**config.mk**
```make
export PLATFORM = ihp-sg13g2
export DESIGN_NAME = fb_load_arbiter
export DESIGN_NICKNAME = d
export VERILOG_FILES = /design/src/rtl/fb_pkg.sv /design/src/rtl/pix_fifo.sv /design/src/rtl/fb_load_arbiter.sv
export SDC_FILE = /design/constraint.sdc
export NUM_CORES = 1
export LEC_CHECK = 0
export BUFFER_PORTS_ARGS = -buffer_cell sg13g2_buf_2
export CELL_PAD_IN_SITES_DETAIL_PLACEMENT = 1
export CELL_PAD_IN_SITES_GLOBAL_PLACEMENT = 1
export CORE_ASPECT_RATIO = 0.5
export CORE_MARGIN = 25
export CORE_UTILIZATION = 46
export CTS_CLUSTER_SIZE = 5
export DETAILED_ROUTE_END_ITERATION = 6
export GPL_TIMING_DRIVEN = 0
export HOLD_SLACK_MARGIN = 0.08
export PLACE_DENSITY = 0.76
export SLEW_MARGIN = 10
export SYNTH_ARGS = -nofsm -noshare
export SYNTH_HDL_FRONTEND = slang
export SYNTH_SLANG_ARGS = --single-unit
```
**constraint.sdc**
```tcl
create_clock -name clk -period 2.75 [get_ports clk]
set_clock_uncertainty 0.15 [all_clocks]
set_input_delay 0.1375 -clock clk [delete_from_list [all_inputs] [get_ports clk]]
set_output_delay 0.1375 -clock clk [all_outputs]
set_load 0.05 [all_outputs]
```
**src/rtl/fb_pkg.sv**
```systemverilog
// Shared types and helpers for the frame-buffer loader.
//   PIX_W   : pixel width (RGB444)
//   RD_LAT  : display read latency in cycles (address register + BRAM output register)
//   state_t : loader FSM states
//   rgb444  : packs a high byte (R,G) and a blue nibble into one pixel
package fb_pkg;

  localparam int PIX_W  = 12;
  localparam int RD_LAT = 2;

  typedef enum logic [1:0] {
    ST_IDLE = 2'd0,
    ST_LOAD = 2'd1,
    ST_DONE = 2'd2
  } state_t;

  function automatic logic [PIX_W-1:0] rgb444(input logic [7:0] rg, input logic [3:0] b);
    return {rg, b};
  endfunction

endpackage

```
**src/rtl/pix_fifo.sv**
```systemverilog
// Small synchronous FIFO holding packed pixels waiting for a free memory slot.
//   clk, rst : clock, synchronous active-high reset
//   flush    : empties the FIFO (takes priority over push/pop)
//   push/din : write request and data; accepted when not full, or when full
//              and a pop happens in the same cycle
//   pop/dout : read request; dout shows the head entry (combinational)
//   full     : DEPTH entries stored
//   empty    : no entries stored
module pix_fifo #(
  parameter int WIDTH = 12,
  parameter int DEPTH = 4
) (
  input  logic             clk,
  input  logic             rst,
  input  logic             flush,
  input  logic             push,
  input  logic             pop,
  input  logic [WIDTH-1:0] din,
  output logic [WIDTH-1:0] dout,
  output logic             full,
  output logic             empty
);

  localparam int AW = $clog2(DEPTH);

  logic [WIDTH-1:0] mem_reg [DEPTH];
  // One extra pointer bit distinguishes full from empty when the indices match.
  logic [AW:0]      wr_ptr_reg;
  logic [AW:0]      rd_ptr_reg;
  logic             do_push;
  logic             do_pop;

  assign empty   = (wr_ptr_reg == rd_ptr_reg);
  assign full    = (wr_ptr_reg[AW] != rd_ptr_reg[AW]) &&
                   (wr_ptr_reg[AW-1:0] == rd_ptr_reg[AW-1:0]);
  assign do_pop  = pop && !empty && !flush;
  // A pop in the same cycle frees the head slot, so a full FIFO still accepts.
  assign do_push = push && (!full || do_pop) && !flush;
  assign dout    = mem_reg[rd_ptr_reg[AW-1:0]];

  always_ff @(posedge clk) begin
    if (rst || flush) begin
      wr_ptr_reg <= '0;
      rd_ptr_reg <= '0;
    end else begin
      if (do_push) wr_ptr_reg <= wr_ptr_reg + 1'b1;
      if (do_pop)  rd_ptr_reg <= rd_ptr_reg + 1'b1;
    end
  end

  // Storage carries no reset; stale entries are unreachable once the pointers clear.
  always_ff @(posedge clk) begin
    if (do_push) mem_reg[wr_ptr_reg[AW-1:0]] <= din;
  end

endmodule

```
**src/rtl/fb_load_arbiter.sv**
```systemverilog
// Frame loader: packs UART byte pairs into RGB444 pixels, buffers them and
// writes them into the single-port pixel memory in cycles the display does
// not use. Display reads always take the port.
//   clk, rst          : clock, synchronous active-high reset
//   rx_valid, rx_data : received UART byte strobe and data
//   load_start        : begin/restart a frame load at address 0
//   rd_req, rd_addr   : display read request and address
//   rd_valid          : memory data valid for the read requested two cycles earlier
//   mem_addr/din/we   : registered memory port
//   load_busy         : loading in progress
//   load_done         : full frame committed
//   overflow          : sticky, a pixel was dropped on a full FIFO
//   pix_count         : pixels written in the current load
module fb_load_arbiter
  import fb_pkg::*;
#(
  parameter int ADDR_W     = 17,
  parameter int NUM_PIXELS = 76800,
  parameter int FIFO_DEPTH = 4
) (
  input  logic              clk,
  input  logic              rst,
  input  logic              rx_valid,
  input  logic [7:0]        rx_data,
  input  logic              load_start,
  input  logic              rd_req,
  input  logic [ADDR_W-1:0] rd_addr,
  output logic              rd_valid,
  output logic [ADDR_W-1:0] mem_addr,
  output logic [PIX_W-1:0]  mem_din,
  output logic              mem_we,
  output logic              load_busy,
  output logic              load_done,
  output logic              overflow,
  output logic [ADDR_W:0]   pix_count
);

  localparam logic [ADDR_W:0]   NUM_C     = (ADDR_W+1)'(NUM_PIXELS);
  localparam logic [ADDR_W-1:0] LAST_ADDR = ADDR_W'(NUM_PIXELS - 1);

  state_t              state_reg, state_next;
  logic                phase_reg, phase_next;
  logic [7:0]          hi_reg, hi_next;
  logic [ADDR_W-1:0]   waddr_reg, waddr_next;
  logic [ADDR_W:0]     pushed_reg, pushed_next;
  logic [ADDR_W:0]     pix_count_reg, pix_count_next;
  logic                overflow_reg, overflow_next;
  logic [ADDR_W-1:0]   mem_addr_reg, mem_addr_next;
  logic [PIX_W-1:0]    mem_din_reg, mem_din_next;
  logic                mem_we_reg, mem_we_next;
  logic [RD_LAT-1:0]   rd_pipe_reg;

  logic                fifo_push;
  logic                fifo_pop;
  logic                fifo_flush;
  logic [PIX_W-1:0]    fifo_din;
  logic [PIX_W-1:0]    fifo_dout;
  logic                fifo_full;
  logic                fifo_empty;

  pix_fifo #(
    .WIDTH (PIX_W),
    .DEPTH (FIFO_DEPTH)
  ) u_fifo (
    .clk   (clk),
    .rst   (rst),
    .flush (fifo_flush),
    .push  (fifo_push),
    .pop   (fifo_pop),
    .din   (fifo_din),
    .dout  (fifo_dout),
    .full  (fifo_full),
    .empty (fifo_empty)
  );

  // A pending write drains only when the display leaves the port idle; on a
  // restart the FIFO is being flushed, so its contents must not reach memory.
  assign fifo_pop   = !rd_req && !fifo_empty && !load_start;
  assign fifo_flush = load_start;
  assign fifo_din   = rgb444(hi_reg, rx_data[3:0]);

  always_comb begin
    state_next     = state_reg;
    phase_next     = phase_reg;
    hi_next        = hi_reg;
    waddr_next     = waddr_reg;
    pushed_next    = pushed_reg;
    pix_count_next = pix_count_reg;
    overflow_next  = overflow_reg;
    mem_addr_next  = mem_addr_reg;
    mem_din_next   = mem_din_reg;
    mem_we_next    = 1'b0;
    fifo_push      = 1'b0;

    case (state_reg)
      ST_IDLE: if (load_start) state_next = ST_LOAD;
      ST_LOAD: begin
        if (load_start)                  state_next = ST_LOAD;
        else if (pix_count_reg == NUM_C) state_next = ST_DONE;
      end
      ST_DONE: if (load_start) state_next = ST_LOAD;
      default: state_next = ST_IDLE;
    endcase

    // Memory port arbitration.
    if (rd_req) begin
      mem_addr_next = rd_addr;
    end else if (fifo_pop) begin
      mem_addr_next  = waddr_reg;
      mem_din_next   = fifo_dout;
      mem_we_next    = 1'b1;
      pix_count_next = pix_count_reg + 1'b1;
      // Hold at the last address so the write pointer never wraps.
      if (waddr_reg != LAST_ADDR) waddr_next = waddr_reg + 1'b1;
    end

    // Byte packing; a restart discards any byte arriving in the same cycle.
    if (load_start) begin
      phase_next     = 1'b0;
      waddr_next     = '0;
      pushed_next    = '0;
      pix_count_next = '0;
      overflow_next  = 1'b0;
    end else if (state_reg == ST_LOAD && rx_valid && pushed_reg != NUM_C) begin
      if (!phase_reg) begin
        hi_next    = rx_data;
        phase_next = 1'b1;
      end else begin
        phase_next = 1'b0;
        fifo_push  = 1'b1;
        if (fifo_full && !fifo_pop) overflow_next = 1'b1;
        else                        pushed_next   = pushed_reg + 1'b1;
      end
    end
  end

  always_ff @(posedge clk) begin
    if (rst) begin
      state_reg     <= ST_IDLE;
      phase_reg     <= 1'b0;
      hi_reg        <= '0;
      waddr_reg     <= '0;
      pushed_reg    <= '0;
      pix_count_reg <= '0;
      overflow_reg  <= 1'b0;
      mem_addr_reg  <= '0;
      mem_din_reg   <= '0;
      mem_we_reg    <= 1'b0;
      rd_pipe_reg   <= '0;
    end else begin
      state_reg     <= state_next;
      phase_reg     <= phase_next;
      hi_reg        <= hi_next;
      waddr_reg     <= waddr_next;
      pushed_reg    <= pushed_next;
      pix_count_reg <= pix_count_next;
      overflow_reg  <= overflow_next;
      mem_addr_reg  <= mem_addr_next;
      mem_din_reg   <= mem_din_next;
      mem_we_reg    <= mem_we_next;
      // Read data valid tracks the request through address and BRAM output registers.
      rd_pipe_reg   <= {rd_pipe_reg[RD_LAT-2:0], rd_req};
    end
  end

  assign rd_valid  = rd_pipe_reg[RD_LAT-1];
  assign mem_addr  = mem_addr_reg;
  assign mem_din   = mem_din_reg;
  assign mem_we    = mem_we_reg;
  assign load_busy = (state_reg == ST_LOAD);
  assign load_done = (state_reg == ST_DONE);
  assign overflow  = overflow_reg;
  assign pix_count = pix_count_reg;

endmodule
```
==> results of run 1 <==
[where the power goes]
group / internal, uW / switching (uW)
sequential: 3010 / 12.1
clock: 1730 / 804
combinational: 83.2 / 119
[path summary, 6_finish.rpt]
check             slack, ns                 start  cells past startpoint              to
setup / recovery       0.35  u_fifo.rd_ptr_reg[2]                     10     mem_addr[6]
hold / removal         0.13        rd_pipe_reg[0]                      1  rd_pipe_reg[1]
setup reg to reg       0.35  u_fifo.rd_ptr_reg[2]                     10     mem_addr[6]
hold reg to reg        0.13        rd_pipe_reg[0]                      1  rd_pipe_reg[1]
[kinds of logic (layout without fill, tap and decap cells)]
group | count (synthesis) | after routing | share of synthesized area [%]
AOI/OAI and AO/OA | 80 | 80 | 6.038
xor gates and xnor gates | 37 | 37 | 4.037
buffers and inverters | 74 | 282 | 4.528
DFF | 151 | 151 | 55.60
muxes | 70 | 70 | 11.35
other | 1 | 151 | 0.05455
and+or+nand+nor | 267 | 267 | 18.40
[metrics by stage]
step / area [sq um] / setup slack, ns
4_1_cts: 17550 / 0.4731
2_1_floorplan: 14390 / 1.203
3_3_place_gp: 15120 / 0.9271
6_report: 17550 / 0.3477
5_1_grt: 17550 / 0.2625
3_5_place_dp: 15330 / 0.6270
[synth_stat cells, drive strengths merged]
cell type	n	area [sq um]
o21ai	16	145.2
dfrbpq	151	7397
a22oi	13	141.0
nand3	27	244.9
nand4	19	206.8
nor4	28	315.7
and2	12	108.9
inv	20	108.9
xnor2	22	319.3
mux4	12	457.2
or2	7	63.50
or3	6	76.20
and4	9	130.6
nor2	44	326.6
nand3b	7	88.91
and3	6	76.20
a21o	9	114.3
buf	54	493.5
a21oi	38	344.7
nor2b	16	145.2
nand2	67	486.3
xor2	15	217.7
or4	1	14.52
nor3	15	136.1
mux2	58	1052
a221oi	4	58.06
nand2b	3	27.22
tiehi	1	7.258
[area by class of cell]
| class | instances | share of cell area (%) |
|---|---|---|
| plain buffers | 54 | 2.812 |
| clock buffers | 49 | 8.569 |
| clock inverters | 9 | 0.2791 |
| inverters | 20 | 0.6202 |
| multi-input cells | 454 | 30.18 |
| flip-flops and latches | 151 | 42.14 |
| tie cells | 151 | 6.244 |
| repair buffers | 150 | 9.148 |
[worst register-to-register path, stage delays in order, from the launching register on]
cell and delay (ns):
dfrbpq_1 0.23, xnor2_1 0.30, nand3_1 0.14, buf_1 0.11, buf_1 0.17, a21oi_1 0.24, buf_1 0.18, buf_1 0.21
a22oi_1 0.12, nand2_1 0.07, dlygate4sd3_1 0.37
[layer usage]
layer	global-route usage [%]	wire [um]	vias up
Metal5	0	14	-
Metal4	0.1938	496	2
Metal3	12.54	12550	68
Metal2	22.00	17990	2731
Metal1	-	-	3088
[timing repair]
item | in CTS | in global routing
setup endpoints to repair | 0 | 0
endpoints found under the hold margin | 47 | 0
hold buffers | 41 | 0
[placed cells by master (no fill, tap or decap), types with 7 or more instances in the layout]
cell type	synthesis	layout
buf_1	37	66
buf_8	3	36
buf_16	0	16
nand2_1	67	67
nor2b_1	16	16
a21oi_1	38	38
a21o_1	9	9
xor2_1	15	15
and2_1	12	12
inv_1	20	29
mux4_1	12	12
dlygate4sd3_1	0	41
dfrbpq_1	151	151
a22oi_1	13	13
nor3_1	15	15
mux2_1	58	58
or2_1	7	7
nor2_1	42	42
o21ai_1	16	16
nand3_1	27	27
nand4_1	19	19
xnor2_1	22	22
buf_2	9	89
nor4_1	27	27
tiehi	1	151
and4_1	9	9
nand3b_1	7	7
==> impl_metrics.csv, run 1 <==
group,metric,value,unit
outcome,outcome,"finished, violations left",
outcome,violations,"fanout limit",
cells_and_area,seq_area,7397,sq um
cells_and_area,multi_input_area,5298,sq um
critical_path,cpMaxStageDelayCell,"dlygate4sd3_1",
cells_and_area,fin_cells,1038,
cells_and_area,antenna_cells,0,
logic_synthesis,ys_seq_area_share,55.60,%
logic_synthesis,syn_inst,680,
job,maxCapViolCount,0,
critical_path,cp_max_fo,8,
clock_tree,clkLatencyLatePin,0.37,ns
drt,drtIter0Drc,261,
die,tap_cells,0,
logic_synthesis,synthDistinctLibCells,33,
global_route,track_usage,8.401,%
cells_and_area,utilization,62.41,%
timing,worst_pin_slew,0.4750,ns
timing,rsz0062_at_grt,"false",
die,start_util,47.31,%
placed_design,place_congestion,0.4687,
drt,wl,31.05,mm
timing,finalHoldViolations,0,
cells_and_area,largest_reg_flops,48,
die,ios,82,
critical_path,critPathBufInv,5,
timing,fmax,416.3,MHz
global_route,grt_pass1_wl,48.05,mm
clock_tree,cts_buffer_depth,3,
timing,worst_hold_slack,0.1313,ns
min_path,min_path_type,"flip-flop to flip-flop",
global_route,grt.overflow.total,0,
critical_path,slowest_delay,0.37,ns
timing,fin_crit_sh,87.36,%
timing,slew_violations,0,
die,die_y,170.3,um
drt,drc_errors,0,
critical_path,start_kind,"flip-flop",
critical_path,crit_required,2.85,ns
timing,setup_tns,0,ns
logic_synthesis,synth_area_per_cell,19.57,sq um
pwr,irDropWorstVdd,5.882,mV
placed_design,dp_cells,939,
die,rows,31,
clock_tree,cts_resized,0,
global_route,grt_pass1_vias,6565,
global_route,antenna_found_initial,0,
drt,ant_nets,0,
drt,wl_per_cell,29.91,um
timing,setup_viol,0,
global_route,grt_max_degree,17,
pwr,pwr_density_cell,328.2,nW/um^2
timing,drv_fanout,1,
clock_tree,cts_sinks,151,
critical_path,crit_path_end_kind,"flip-flop",
cells_and_area,synthToLayoutAreaGrowth,31.92,%
logic_synthesis,ys_warn_count,1,
clock_tree,postCtsSetupBuffers,0,
die,die_w,290.5,um
critical_path,path_common_cell,"buf_1",
die,core,28120,sq um
drt,drt_pass1_iterations,4,
clock_tree,htreeDepth,5,
logic_synthesis,ys_seq_elements,151,
clock_tree,root_buffer,"buf_8",
die,dieArea,49460,sq um
cells_and_area,fillCellCount,1730,
critical_path,cp_top_family,"buffers and inverters",
placed_design,io_buffer_count,80,
clock_tree,cts_tree,"done",
logic_synthesis,syn_area,13300,sq um
pwr,power.total,5761,uW
cells_and_area,drive_gt1_share,14.35,%
drt,via_per_inst,5.673,
placed_design,place_hpwl,21.51,mm
clock_tree,cts_made_buffers,49,
critical_path,cp.arrival,2.50,ns
pwr,leakagePower,0.6747,uW
cells_and_area,fin_nets,1061,
critical_path,crit_type,"flip-flop to flip-flop",
clock_tree,clk_pin_slew,0.03,ns
drt,vias,5889,
critical_path,crit_chain,"xnor2_1 > nand3_1 > buf_1 > buf_1 > a21oi_1 > buf_1 > buf_1 > a22oi_1 > nand2_1 > dlygate4sd3_1",
timing,slew_headroom,81.06,%
timing,finalCriticalPeriod,2.402,ns
Note: power is estimated with default switching activity, not from simulation.
==> run 2: changes to the inputs <==
Settings changed: ABC_AREA from default to 1, PLACE_DENSITY 0.76 to 0.79.
==> run 2 against run 1 <==
  * The flow still finishes with violations (fanout limit)
  * Worst hold slack worse by 0.018 ns
  * Register-to-register slack lost 0.07 ns
  * Core utilization increased by 1.2 points
  * Largest cell class unchanged
  * Synthesized cell count up 16%
  * Wire length grew 0.17%
  * Sequential power barely moved
  * Fmax fell by 2.9%
  * Critical path type unchanged
  * Critical path depth up 5
  * Non-clock buffer count fell by 13
  * Via count increased by 7.8%
  * Power is 0.34% lower
  * Area after synthesis is 4.3% lower
==> impl_metrics.csv, run 2 <==
group,metric,value,unit
outcome,outcome,"finished, violations left",
outcome,violations,"fanout limit",
pwr,switchingPower,928.0,uW
clock_tree,root_buffer,"buf_8",
drt,wl,31.10,mm
timing,slew_headroom,84.66,%
global_route,grt_pass1_vias,6783,
logic_synthesis,yosys-top-cells-count,"dfrbpq_1, nand2_1, o21ai_1",
die,rows,30,
die,start_util,47.85,%
placed_design,place_ws,0.1513,ns
timing,finalCriticalPeriod,2.474,ns
cells_and_area,final_cell_mix,"dfrbpq_1, tiehi, nand2_1",
placed_design,io_buffer_count,80,
placed_design,place_congestion,0.4972,
timing,worst_slack,0.2760,ns
clock_tree,clk_pin_slew,0.03,ns
critical_path,endpoint,"u_fifo.mem_reg[3][10]",
logic_synthesis,ys_seq_area_share,58.08,%
cells_and_area,drive_gt1_share,12.74,%
cells_and_area,largest_reg_flops,48,
cells_and_area,synthToLayoutAreaGrowth,32.85,%
die,tap_cells,0,
critical_path,cp_max_fo,8,
die,ios,82,
critical_path,timing.reg2reg.setup_slack,0.28,ns
cells_and_area,utilization,63.57,%
logic_synthesis,ys_seq_elements,151,
placed_design,placedInstanceArea,14810,sq um
critical_path,reg2reg_to,"u_fifo.mem_reg[3][10]",
clock_tree,cts_made_buffers,49,
clock_tree,clkLatencyLatePin,0.37,ns
timing,worst_pin_slew,0.3847,ns
global_route,grt.overflow.total,0,
clock_tree,cts_buffer_depth,3,
pwr,p_int,4814,uW
logic_synthesis,synth_area_leader_cell,"dfrbpq_1",
drt,wl_per_cell,27.14,um
timing,fin_crit_sh,89.96,%
timing,setup_tns,0,ns
job,maxCapViolCount,0,
logic_synthesis,synthDistinctLibCells,28,
drt,drc_errors,0,
timing,drv_fanout,1,
clock_tree,cts_resized,0,
clock_tree,cts_tree,"done",
drt,drt-metal2-wl,18.05,mm
critical_path,r2r_cells,15,
drt,via_per_inst,5.539,
cells_and_area,final_area,16920,sq um
pwr,pwr-share-seq,52.6,%
critical_path,r2r_start,"u_fifo.wr_ptr_reg[0]",
logic_synthesis,syn_inst,788,
global_route,grt_max_degree,17,
timing,slew_violations,0,
drt,wl_metal3,12.09,mm
die,die_y,167.7,um
pwr,power_frac_comb,3.3,%
die,dieArea,47840,sq um
pwr,power_frac_clock,44.0,%
logic_synthesis,yosysMostFrequentCell,"dfrbpq_1",
drt,wl_metal4,912,um
die,core,26620,sq um
logic_synthesis,synth_top_area_share,58.08,%
logic_synthesis,ys_warn_count,1,
pwr,power.total,5742,uW
min_path,min_path_type,"flip-flop to flip-flop",
clock_tree,cts_sinks,151,
timing,finalHoldViolations,0,
cells_and_area,fin_nets,1169,
timing,fmax,404.2,MHz
logic_synthesis,synth_area_per_cell,16.16,sq um
critical_path,cp.arrival,2.55,ns
drt,drtIter0Drc,400,
global_route,antenna_found_initial,0,
timing,rsz0062_at_grt,"false",
pwr,pwr_density_cell,339.3,nW/um^2
pwr,swShare,16.16,%
pwr,leakagePower,0.5801,uW
critical_path,startpoint,"u_fifo.wr_ptr_reg[0]",
logic_synthesis,syn_area,12740,sq um
pwr,irDropWorstVdd,10.80,mV
drt,ant_nets,0,
clock_tree,htreeDepth,5,
cells_and_area,fillCellCount,1768,
critical_path,start_kind,"flip-flop",
global_route,grt_pass1_wl,49.05,mm
placed_design,place_hpwl,22.39,mm
drt,vias,6348,
drt,drt_pass1_iterations,4,
timing,setup_viol,0,
die,die_w,285.3,um
global_route,track_usage,8.810,%
critical_path,crit_path_end_kind,"flip-flop",
logic_synthesis,synthFlopType,"dfrbpq_1",
critical_path,crit_type,"flip-flop to flip-flop",
clock_tree,postCtsSetupBuffers,0,
cells_and_area,antenna_cells,0,
logic_synthesis,synth_area_leaders,"dfrbpq_1, nand2_1, o21ai_1",
clock_tree,holdBufCountCts,34,
critical_path,crit_required,2.83,ns
==> run 2: cell types whose count changed in the layout (fill, tap and decap cells not counted), moves of 13 or more <==
cell | previous run | this run
o21ai_1 | 16 | 91
inv_1 | 29 | 93
nand2_1 | 67 | 130
mux2_1 | 58 | 0
nor3_1 | 15 | 56
a21oi_1 | 38 | 66
nor2_1 | 42 | 68
nor4_1 | 27 | 3
nand3_1 | 27 | 11
xor2_1 | 15 | 2
==> run 2: area by class of cell <==
class                           count  area [sq um]  area share (%)
Buffer                             41         330.2           1.952
Clock buffer                       49          1504           8.889
Clock inverter                      9         48.99          0.2895
Inverter                           86         479.0           2.831
Multi-Input combinational cell    509          4523           26.73
Sequential cell                   151          7397           43.72
Tie cell                          151          1096           6.477
Timing Repair Buffer              150          1542           9.114
==> run 2: power by group through the flow <==
stage                     Sequential, uW  Clock (uW)  Combinational, uW
final                               3020        2530                192
after global routing                3020        2660                213
after CTS                           3020        2550                186
after detailed placement            3050           0                155
after global placement              3040           0                146
after floorplan                     3070           0               72.9
==> run 2: stage by stage <==
step                      instances  hold WS [ns]
after floorplan                 938       0.06911
after global placement         1018       0.09908
after detailed placement       1054        0.1099
after CTS                      1146        0.1144
after global routing           1146        0.1274
final                          1146        0.1132
==> run 2: worst max-delay path, stage by stage (launching register included) <==
cell and delay [ns]:
dfrbpq_1 0.21, xnor2_1 0.11, and2_1 0.10, a21oi_2 0.12, nand2_2 0.20, inv_4 0.08
nor3_1 0.09, nor3_2 0.32, inv_4 0.06, buf_1 0.18, nor2_2 0.13, nand2b_1 0.08
buf_4 0.10, buf_4 0.08, buf_1 0.17, o21ai_1 0.14
==> run 2: kinds of logic (layout without fill, tap and decap cells) <==
family	Yosys count	in the layout	share of synthesized area (%)
buf+inv	127	335	6.354
compound gates	189	189	14.37
simple gates	304	304	19.32
xor+xnor	16	16	1.823
flops	151	151	58.08
other cells	1	151	0.05698
==> run 2: worst min-delay path by stage <==
stage                        start             end  depth (start not counted)
floorplan                      rst          mem_we                          1
global placement    rd_pipe_reg[0]  rd_pipe_reg[1]                          1
detailed placement  rd_pipe_reg[0]  rd_pipe_reg[1]                          1
CTS                 rd_pipe_reg[0]  rd_pipe_reg[1]                          1
global route        rd_pipe_reg[0]  rd_pipe_reg[1]                          1
finish              rd_pipe_reg[0]  rd_pipe_reg[1]                          1
==> run 2: layer usage <==
layer	global-route usage, %	vias up	part of all wire, %
Metal5	0	-	0.14
Metal4	0.1344	3	2.9
Metal3	12.44	105	39
Metal2	23.88	2924	58
Metal1	-	3316	-
